### config.mk
export PLATFORM = ihp-sg13g2
export DESIGN_NAME = tt_um_io_buffer_flat
export DESIGN_NICKNAME = d
export VERILOG_FILES = /design/src/rtl/tt_um_io_buffer_if.sv /design/src/rtl/tt_um_io_buffer.sv /design/src/flat_wrapper.sv
export SDC_FILE = /design/constraint.sdc
export NUM_CORES = 1
export LEC_CHECK = 0
export ABC_AREA = 0
export BUFFER_PORTS_ARGS = -buffer_cell sg13g2_buf_2
export CELL_PAD_IN_SITES_DETAIL_PLACEMENT = 0
export CELL_PAD_IN_SITES_GLOBAL_PLACEMENT = 2
export CORE_MARGIN = 17
export CORE_UTILIZATION = 48
export CTS_CLUSTER_SIZE = 5
export DETAILED_ROUTE_END_ITERATION = 6
export PLACE_DENSITY_LB_ADDON = 0.12
export SYNTH_ARGS = -nofsm -noshare
export SYNTH_HDL_FRONTEND = slang
export SYNTH_SLANG_ARGS = --single-unit
### constraint.sdc
create_clock -name clk -period 2.4 [get_ports clk]
set_input_delay 0.24 -clock clk [delete_from_list [all_inputs] [get_ports clk]]
set_output_delay 0.24 -clock clk [all_outputs]
set_load 0.05 [all_outputs]
### src/rtl/tt_um_io_buffer_if.sv
// Bus bundle for the I/O buffer tile: data in/out plus the bidirectional
// control/status byte and its output-enable mask.
interface tt_um_io_buffer_if;
    logic       ena;
    logic [7:0] ui_in;
    logic [7:0] uo_out;
    logic [7:0] uio_in;
    logic [7:0] uio_out;
    logic [7:0] uio_oe;

    // Driver side (harness / pad ring)
    modport master (
        output ena, ui_in, uio_in,
        input  uo_out, uio_out, uio_oe
    );

    // Buffer side
    modport slave (
        input  ena, ui_in, uio_in,
        output uo_out, uio_out, uio_oe
    );
endinterface

### src/rtl/tt_um_io_buffer.sv
// I/O buffer tile: selects between pass-through, a fixed-length delay line,
// a small FIFO and hold, all feeding one registered output byte.
// Status byte: [5] full, [6] empty, [7] sticky error.
module tt_um_io_buffer #(
    parameter int DEPTH = 8,
    parameter int DELAY = 4
) (
    input  logic              clk,
    input  logic              rst_n,
    tt_um_io_buffer_if.slave  bus
);
    localparam int PTR_W = $clog2(DEPTH);
    localparam int CNT_W = PTR_W + 1;

    typedef enum logic [1:0] {
        MODE_PASS  = 2'b00,
        MODE_DELAY = 2'b01,
        MODE_FIFO  = 2'b10,
        MODE_HOLD  = 2'b11
    } mode_e;

    mode_e mode;
    logic  push;
    logic  pop;
    logic  clr;
    logic  fifo_mode;

    assign mode      = mode_e'(bus.uio_in[1:0]);
    assign push      = bus.uio_in[2];
    assign pop       = bus.uio_in[3];
    assign clr       = bus.uio_in[4];
    assign fifo_mode = (mode == MODE_FIFO);

    // ena and the upper control bits carry no function in this tile
    logic unused_inputs;
    assign unused_inputs = &{1'b0, bus.ena, bus.uio_in[7:5]};

    // ---------------- state ----------------
    logic [7:0]       mem [DEPTH];
    logic [PTR_W-1:0] wr_ptr_reg, wr_ptr_next;
    logic [PTR_W-1:0] rd_ptr_reg, rd_ptr_next;
    logic [CNT_W-1:0] count_reg,  count_next;
    logic             err_reg,    err_next;
    logic [7:0]       out_reg,    out_next;
    logic [7:0]       dly_reg  [DELAY];
    logic [7:0]       dly_next [DELAY];

    logic full;
    logic empty;
    logic do_push;
    logic do_pop;

    assign full  = (count_reg == CNT_W'(DEPTH));
    assign empty = (count_reg == '0);

    // Delay line: stage 0 takes the input, every later stage takes its predecessor
    generate
        for (genvar gi = 0; gi < DELAY; gi++) begin : g_dly
            if (gi == 0) begin : g_head
                assign dly_next[gi] = bus.ui_in;
            end else begin : g_tail
                assign dly_next[gi] = dly_reg[gi-1];
            end
        end
    endgenerate

    // FIFO bookkeeping: clr wins, otherwise push/pop only act in FIFO mode.
    // A pop on a full FIFO frees the slot, so a same-edge push still lands.
    always_comb begin
        wr_ptr_next = wr_ptr_reg;
        rd_ptr_next = rd_ptr_reg;
        count_next  = count_reg;
        err_next    = err_reg;
        do_push     = 1'b0;
        do_pop      = 1'b0;
        if (clr) begin
            wr_ptr_next = '0;
            rd_ptr_next = '0;
            count_next  = '0;
            err_next    = 1'b0;
        end else if (fifo_mode) begin
            if (pop) begin
                if (empty) err_next = 1'b1;
                else       do_pop   = 1'b1;
            end
            if (push) begin
                if (!full || do_pop) do_push  = 1'b1;
                else                 err_next = 1'b1;
            end
            if (do_push) wr_ptr_next = wr_ptr_reg + PTR_W'(1);
            if (do_pop)  rd_ptr_next = rd_ptr_reg + PTR_W'(1);
            count_next = count_reg + CNT_W'(do_push) - CNT_W'(do_pop);
        end
    end

    // Output select, using the FIFO head as it stands before this edge
    always_comb begin
        out_next = out_reg;
        case (mode)
            MODE_PASS:  out_next = bus.ui_in;
            MODE_DELAY: out_next = dly_reg[DELAY-1];
            MODE_FIFO:  out_next = empty ? 8'h00 : mem[rd_ptr_reg];
            MODE_HOLD:  out_next = out_reg;
            default:    out_next = out_reg;
        endcase
    end

    // Control/status and output registers, cleared by the async reset
    always_ff @(posedge clk or negedge rst_n) begin
        if (!rst_n) begin
            wr_ptr_reg <= '0;
            rd_ptr_reg <= '0;
            count_reg  <= '0;
            err_reg    <= 1'b0;
            out_reg    <= 8'h00;
            for (int i = 0; i < DELAY; i++) dly_reg[i] <= 8'h00;
        end else begin
            wr_ptr_reg <= wr_ptr_next;
            rd_ptr_reg <= rd_ptr_next;
            count_reg  <= count_next;
            err_reg    <= err_next;
            out_reg    <= out_next;
            for (int i = 0; i < DELAY; i++) dly_reg[i] <= dly_next[i];
        end
    end

    // FIFO storage has no reset; empty-gating keeps stale words invisible
    always_ff @(posedge clk) begin
        if (do_push) mem[wr_ptr_reg] <= bus.ui_in;
    end

    assign bus.uo_out  = out_reg;
    assign bus.uio_out = {err_reg, empty, full, 5'b00000};
    assign bus.uio_oe  = 8'hE0;

endmodule

### src/flat_wrapper.sv
// flat-port wrapper written by rule: the top's interface ports become plain ports
module tt_um_io_buffer_flat 
#(
    parameter int DEPTH = 8,
    parameter int DELAY = 4
)
  (clk, rst_n, bus_ena, bus_ui_in, bus_uio_in, bus_uo_out, bus_uio_out, bus_uio_oe);
  tt_um_io_buffer_if bus_i ();
  input  logic clk;
  input  logic rst_n;
  input wire logic [$bits(bus_i.ena)-1:0] bus_ena;
  input wire logic [$bits(bus_i.ui_in)-1:0] bus_ui_in;
  input wire logic [$bits(bus_i.uio_in)-1:0] bus_uio_in;
  output wire logic [$bits(bus_i.uo_out)-1:0] bus_uo_out;
  output wire logic [$bits(bus_i.uio_out)-1:0] bus_uio_out;
  output wire logic [$bits(bus_i.uio_oe)-1:0] bus_uio_oe;
  assign bus_i.ena = bus_ena;
  assign bus_i.ui_in = bus_ui_in;
  assign bus_i.uio_in = bus_uio_in;
  assign bus_uo_out = bus_i.uo_out;
  assign bus_uio_out = bus_i.uio_out;
  assign bus_uio_oe = bus_i.uio_oe;
  tt_um_io_buffer #(.DEPTH(DEPTH), .DELAY(DELAY)) u_core (.clk(clk), .rst_n(rst_n), .bus(bus_i));
endmodule
==> results.toml, run 1 <==
[status]
outcome = "finished with violations"
violations = "max-fanout violations"

[critical_path]
worstPathArrival_ns = 1.54
cpLargestDelayFamily = "buffers and inverters"
cp-end-kind = "output port"
r2r_cells = 6
reg2reg_to = "u_core.mem[7][0]"
cp-start-kind = "register"
crit_path_max_incr_delay_ns = 0.32
crit_buf_inv = 3
cp_max_fo = 8
worst-setup-path-type = "reg -> out"
r2r_start = "u_core.count_reg[2]"
crit_required_ns = 2.16
crit_slowest_cell = "nor4_2"
crit_top_cell = "buf_1"
path_cells = "buf_1, nor4_2, buf_1, buf_2"
regToRegSetupSlack_ns = 0.90

[global_routing]
gr-total-overflow = 0
grt_pass1_wl_mm = 22.7
antenna_found_initial = 0
grt_max_degree = 17
grt_usage = 0.0701
first_global_vias = 3329

[timing]
fmax_ghz = 0.562
fin_skew_ns = 0.00755
rsz0062_at_grt = "no"
relSlewSlack = 0.850
drv_fanout = 1
tns_ns = 0
post-route-period-util = 0.741
hold_viol = 0
worstMarginPinSlew_ns = 0.377
finalCriticalPeriod_ns = 1.78
drv_slew = 0
finalSetupViolCount = 0

[clocking]
clockRootBuffer = "buf_4"
cts_sinks = 115
path_clk_slew_ns = 0.04
cts_buffer_depth = 3
cts_tree = "done"
htree_levels = 5
clk_latency_ns = 0.42
cts-buffers-inserted = 49
cts_resized = 0

[routing]
drt_iter0_markers = 94
route.detailed.drc = 0
detail_route.wl_per_cell_um = 28.2
viasPerCell = 5.85
wl_metal2_mm = 7.16
route.metal4.wl_um = 132
top_layer_used = "Metal5"
num_vias = 2968
routed_wl_mm = 14.3
dr.pass1.iters = 4
drtAntennaViolNets = 0
wl_metal3_mm = 7.00

[layout]
n_antenna_cell = 0
area_growth_pct = 18.8
layout_common_cells = "dfrbpq_1 (115), tiehi (67), mux2_1 (65)"
post_route_cells_drive_above_1_share = 0.156
largest_reg_flops = 64
layout_commonest_cell = "dfrbpq_1"
final_nets = 515
largest_register = "u_core.mem"
fin_cells = 507

[synth]
synth_cells = 343
synth_seq_cells = 115
post_synth_num_cell_types = 33
ys_seq_area_frac = 0.626
avgSynthCellArea_um2 = 26.2
syn_area_um2 = 9000
ys_warn_count = 1

[floorplanning]
pin_count = 43
nWellTaps = 0
num_rows = 35
die_y_um = 171
start_util = 0.499
die_w_um = 171
design.core.area_um2 = 18000
dieArea_um2 = 29200

[place]
io_buffers = 25
dp.cells = 441
dpl.hpwl_mm = 9.79
gp_congestion = 0.454

[flow_run]
maxCapViolCount = 0

[power]
peakVddDrop_v = 0.00598
power_leakage_nw = 524
power.density_nw_per_um2 = 427

[hold_path]
whs_path_depth = 2
hp-start = "bus_ui_in[2]"
hp-class = "in -> reg"
worstHoldEndpoint = "u_core.mem[1][2]"
-- metrics by stage --
stage | setup slack [ns] | hold slack [ns] | utilization | power, W | area (um2)
floorplan | 1.30 | 0.184 | - | 0.00292 | 9550
global placement | 0.701 | 0.184 | 0.538 | 0.00299 | 9700
detailed placement | 0.690 | 0.184 | 0.538 | 0.00299 | 9700
CTS | 0.558 | 0.0235 | 0.593 | 0.00458 | 10700
global route | 0.454 | 0.0135 | 0.593 | 0.00472 | 10700
finish | 0.621 | 0.0337 | 0.593 | 0.00457 | 10700
-- per-layer routing --
| metal | vias to the layer above | track usage |
|---|---|---|
| Metal2 | 1375 | 0.163 |
| Metal3 | 22 | 0.122 |
| Metal5 | - | 0 |
| Metal4 | 2 | 0 |
| Metal1 | 1569 | - |
-- final cells by class --
type,count,area [um2]
clock buffers,49,856
clock inverters,13,70.8
fillers,891,7340
inverters,4,21.8
multi-input cells,186,3010
flip-flops and latches,115,5630
tie cells,77,559
repair buffers,63,539
-- power breakdown --
group | total (W) | internal (W) | switching (W)
logic | 0.000254 | 0.000115 | 0.000139
clock network | 0.00160 | 0.00100 | 0.000594
registers | 0.00272 | 0.00269 | 0.0000273
total | 0.00457 | 0.00381 | 0.000760
-- worst register-to-register path: stages (launching register included) --
cell and delay, ns:
dfrbpq_1 0.26, nor3_2 0.09, nand3b_1 0.06, and4_1 0.27, nand3_1 0.31, buf_1 0.23
mux2_1 0.17
-- cells by family after synthesis --
family / after synthesis / share of synthesized area
buf+inv: 40 / 0.0381
mux: 88 / 0.228
compound gates: 23 / 0.0252
other cells: 2 / 0.00161
flops: 115 / 0.626
xor+xnor: 7 / 0.0113
simple gates: 68 / 0.0697
-- Yosys cell counts (all sizes together) --
| cell type | instances | area share |
|---|---|---|
| tielo | 1 | 0.00081 |
| mux4 | 23 | 0.097 |
| inv | 4 | 0.0024 |
| nor2 | 14 | 0.011 |
| mux2 | 65 | 0.13 |
| nand3 | 5 | 0.0050 |
| o21ai | 6 | 0.0060 |
| nand2b | 9 | 0.0091 |
| nand4 | 2 | 0.0024 |
| or2 | 3 | 0.0030 |
| dfrbpq | 115 | 0.63 |
| nand3b | 3 | 0.0042 |
| and3 | 4 | 0.0056 |
| nand2 | 15 | 0.012 |
| a221oi | 1 | 0.0016 |
| xnor2 | 4 | 0.0064 |
| a22oi | 3 | 0.0036 |
| xor2 | 3 | 0.0048 |
| buf | 36 | 0.036 |
| nor3 | 5 | 0.0058 |
| nor4 | 2 | 0.0036 |
| nor2b | 5 | 0.0054 |
| tiehi | 1 | 0.00081 |
| a21oi | 11 | 0.011 |
| a21o | 2 | 0.0028 |
| and4 | 1 | 0.0016 |
-- worst max path at each step --
stage          slack [ns]  depth (start not counted)          endpoint                 from
2_1_floorplan        1.30                          6  u_core.mem[3][0]        bus_uio_in[1]
3_5_place_dp         0.69                          6  u_core.mem[7][3]        bus_uio_in[1]
5_1_grt              0.45                          4    bus_uio_out[6]  u_core.count_reg[3]
4_1_cts              0.56                          4    bus_uio_out[6]  u_core.count_reg[3]
6_report             0.62                          4    bus_uio_out[6]  u_core.count_reg[3]
3_3_place_gp         0.70                          6  u_core.mem[7][0]        bus_uio_in[1]
-- what timing repair did --
| item | CTS | global route |
|---|---|---|
| setup buffers | 0 | 0 |
| endpoints found under the hold margin | 4 | 0 |
| hold buffers | 4 | 0 |
Power figures use the tool's default switching activity.
==> inputs of run 2 (changes only) <==
--- a/config.mk
+++ b/config.mk
@@ -5,12 +5,12 @@
 export SDC_FILE = /design/constraint.sdc
 export NUM_CORES = 1
 export LEC_CHECK = 0
-export ABC_AREA = 0
+export ABC_AREA = 1
 export BUFFER_PORTS_ARGS = -buffer_cell sg13g2_buf_2
 export CELL_PAD_IN_SITES_DETAIL_PLACEMENT = 0
 export CELL_PAD_IN_SITES_GLOBAL_PLACEMENT = 2
 export CORE_MARGIN = 17
-export CORE_UTILIZATION = 48
+export CORE_UTILIZATION = 36
 export CTS_CLUSTER_SIZE = 5
 export DETAILED_ROUTE_END_ITERATION = 6
 export PLACE_DENSITY_LB_ADDON = 0.12
==> constraint.sdc (replaced) <==
create_clock -name clk -period 1.5 [get_ports clk]
set_input_delay 0.15 -clock clk [delete_from_list [all_inputs] [get_ports clk]]
set_output_delay 0.15 -clock clk [all_outputs]
set_load 0.05 [all_outputs]
==> results.toml, run 2 <==
[status]
outcome = "finished with violations"
violations = "max-fanout violations"

[synth]
post_synth_num_cell_types = 25
syn_area_um2 = 9120
synth_top_flop_cell = "dfrbpq_1"
synthTopCellsByCount = "dfrbpq_1 (115), o21ai_1 (99), nand2_1 (79)"
synth_seq_cells = 115
avgSynthCellArea_um2 = 17.2
ys_seq_area_frac = 0.618
synth_cells = 530
synth.area.top_cells = "dfrbpq_1 (62%), o21ai_1 (9.8%), nand2_1 (6.3%)"
ys_warn_count = 1
yosysMostFrequentCell = "dfrbpq_1"
synth_top_cell_area_share = 0.618
synth_top_area_cell = "dfrbpq_1"

[timing]
tns_ns = 0
rsz0062_at_grt = "no"
hold_viol = 0
fin_skew_ns = 0.00522
worstMarginPinSlew_ns = 0.412
drv_fanout = 1
finalSetupViolCount = 0
fmax_ghz = 0.742
finalCriticalPeriod_ns = 1.35
worst_slack_ns = 0.153
post-route-period-util = 0.898
relSlewSlack = 0.836
drv_slew = 0

[routing]
routed_wl_mm = 17.3
drt_iter0_markers = 184
viasPerCell = 5.54
dr.pass1.iters = 4
route.detailed.drc = 0
num_vias = 3994
drtAntennaViolNets = 0
detail_route.wl_per_cell_um = 23.9

[hold_path]
hp-class = "in -> reg"
whs_path_depth = 4
hp-start = "bus_uio_in[3]"
worstHoldEndpoint = "u_core.err_reg"

[floorplanning]
start_util = 0.370
dieArea_um2 = 37300
die_y_um = 193
pin_count = 43
die_w_um = 193
num_rows = 41
design.core.area_um2 = 24600
nWellTaps = 0

[place]
io_buffers = 25
dp.cells = 646
gp_congestion = 0.438
dpl.hpwl_mm = 12.5
post-place-ws_ns = 0.0979

[layout]
final_nets = 729
layout_commonest_cell = "dfrbpq_1"
area_growth_pct = 29.1
n_antenna_cell = 0
fin_cells = 721
largest_reg_flops = 64
fillers = 1448
post_route_cells_drive_above_1_share = 0.146
largest_register = "u_core.mem"
multi_input_area_um2 = 2810
layout_common_cells = "dfrbpq_1 (115), o21ai_1 (99), nand2_1 (79)"
seqCellArea_um2 = 5630

[critical_path]
regToRegSetupSlack_ns = 0.15
r2r_start = "u_core.count_reg[1]"
cp-end-kind = "register"
crit_required_ns = 1.73
cp-start-kind = "register"
worstPathArrival_ns = 1.57
reg2reg_to = "u_core.mem[7][0]"
r2r_cells = 10
cp_max_fo = 7
worst-setup-path-type = "reg -> reg"

[power]
power_leakage_nw = 875
peakVddDrop_v = 0.0155
power.density_nw_per_um2 = 786

[global_routing]
gr-total-overflow = 0
grt_usage = 0.0640
antenna_found_initial = 0
grt_pass1_wl_mm = 27.1
first_global_vias = 4167
grt_max_degree = 17

[clocking]
cts_sinks = 115
cts_tree = "done"
path_clk_slew_ns = 0.02
clockRootBuffer = "buf_8"
htree_levels = 5
cts_buffer_depth = 3
cts-buffers-inserted = 49
cts_resized = 0
clk_latency_ns = 0.36

[flow_run]
maxCapViolCount = 0
run 2: cell types whose count changed after synthesis, sizes merged, moves of 4 or more:
cell    delta
nor2       +6
nor3       +6
nand2     +73
a21oi     +21
nand3     +24
o21ai     +93
nor2b      -5
mux2      -65
mux4      -23
a221oi     +8
inv       +59
and3       -4
a22oi      +5
run 2: area by class of cell:
class	count	area share
flip-flops and latches	115	0.479
multi-input cells	314	0.238
clock buffers	49	0.128
repair buffers	90	0.0723
tie cells	77	0.0475
inverters	63	0.0296
clock inverters	13	0.00601
run 2: kinds of logic after synthesis:
| kind of cell | synth area share |
|---|---|
| flops | 0.618 |
| other cells | 0.00159 |
| xor+xnor | 0.00318 |
| buf+inv | 0.0732 |
| simple gates | 0.145 |
| compound gates | 0.160 |
run 2: worst max-delay path by stage:
stage | to | slack, ns | from | cells past startpoint
5_1_grt | u_core.mem[7][0] | 0.009 | u_core.count_reg[1] | 10
6_report | u_core.mem[7][0] | 0.15 | u_core.count_reg[1] | 10
2_1_floorplan | u_core.mem[0][0] | 0.34 | u_core.count_reg[2] | 9
3_5_place_dp | u_core.mem[1][1] | 0.1 | u_core.count_reg[1] | 9
4_1_cts | u_core.mem[1][6] | 0.07 | u_core.count_reg[1] | 9
3_3_place_gp | u_core.mem[1][1] | 0.11 | bus_uio_in[3] | 11
run 2: timing repair:
action / 4_1_cts / 5_1_grt
endpoints found under the setup margin: 0 / 39
hold buffers: 10 / 0
hold endpoints to repair: 11 / 0
setup buffers: 0 / 3
run 2: report_power, final:
| part | switching, W | internal, W | total [W] |
|---|---|---|---|
| sequential | 0.0000479 | 0.00433 | 0.00437 |
| clock | 0.00123 | 0.00318 | 0.00441 |
| combinational | 0.000322 | 0.000154 | 0.000476 |
run 2: critical path, stage by stage, from the launching register on:
cell      delay [ns]
dfrbpq_1        0.22
nor2_2          0.06
nand4_1         0.05
nand2_2         0.07
nor3_2          0.12
inv_2           0.07
nor3_2          0.12
buf_8           0.11
nand2_2         0.10
buf_1           0.17
o21ai_1         0.11
run 2: per-layer routing:
metal | GRT usage | wire length [um] | vias to the layer above | share of wire
Metal1 | - | - | 2150 | -
Metal3 | 0.113 | 8290 | 31 | 0.48
Metal2 | 0.145 | 8810 | 1813 | 0.51
Metal4 | 0.00107 | 164 | 0 | 0.0095
Metal5 | 0 | 0 | - | 0
run 2: through the flow:
step                utilization  area (um2)  total power, W  hold slack (ns)
detailed placement        0.405        9980         0.00486            0.184
global placement          0.405        9980         0.00485            0.184
global route              0.478       11800         0.00956           0.0684
CTS                       0.476       11700         0.00932           0.0581
finish                    0.478       11800         0.00926           0.0818
floorplan                     -        9670         0.00472            0.182
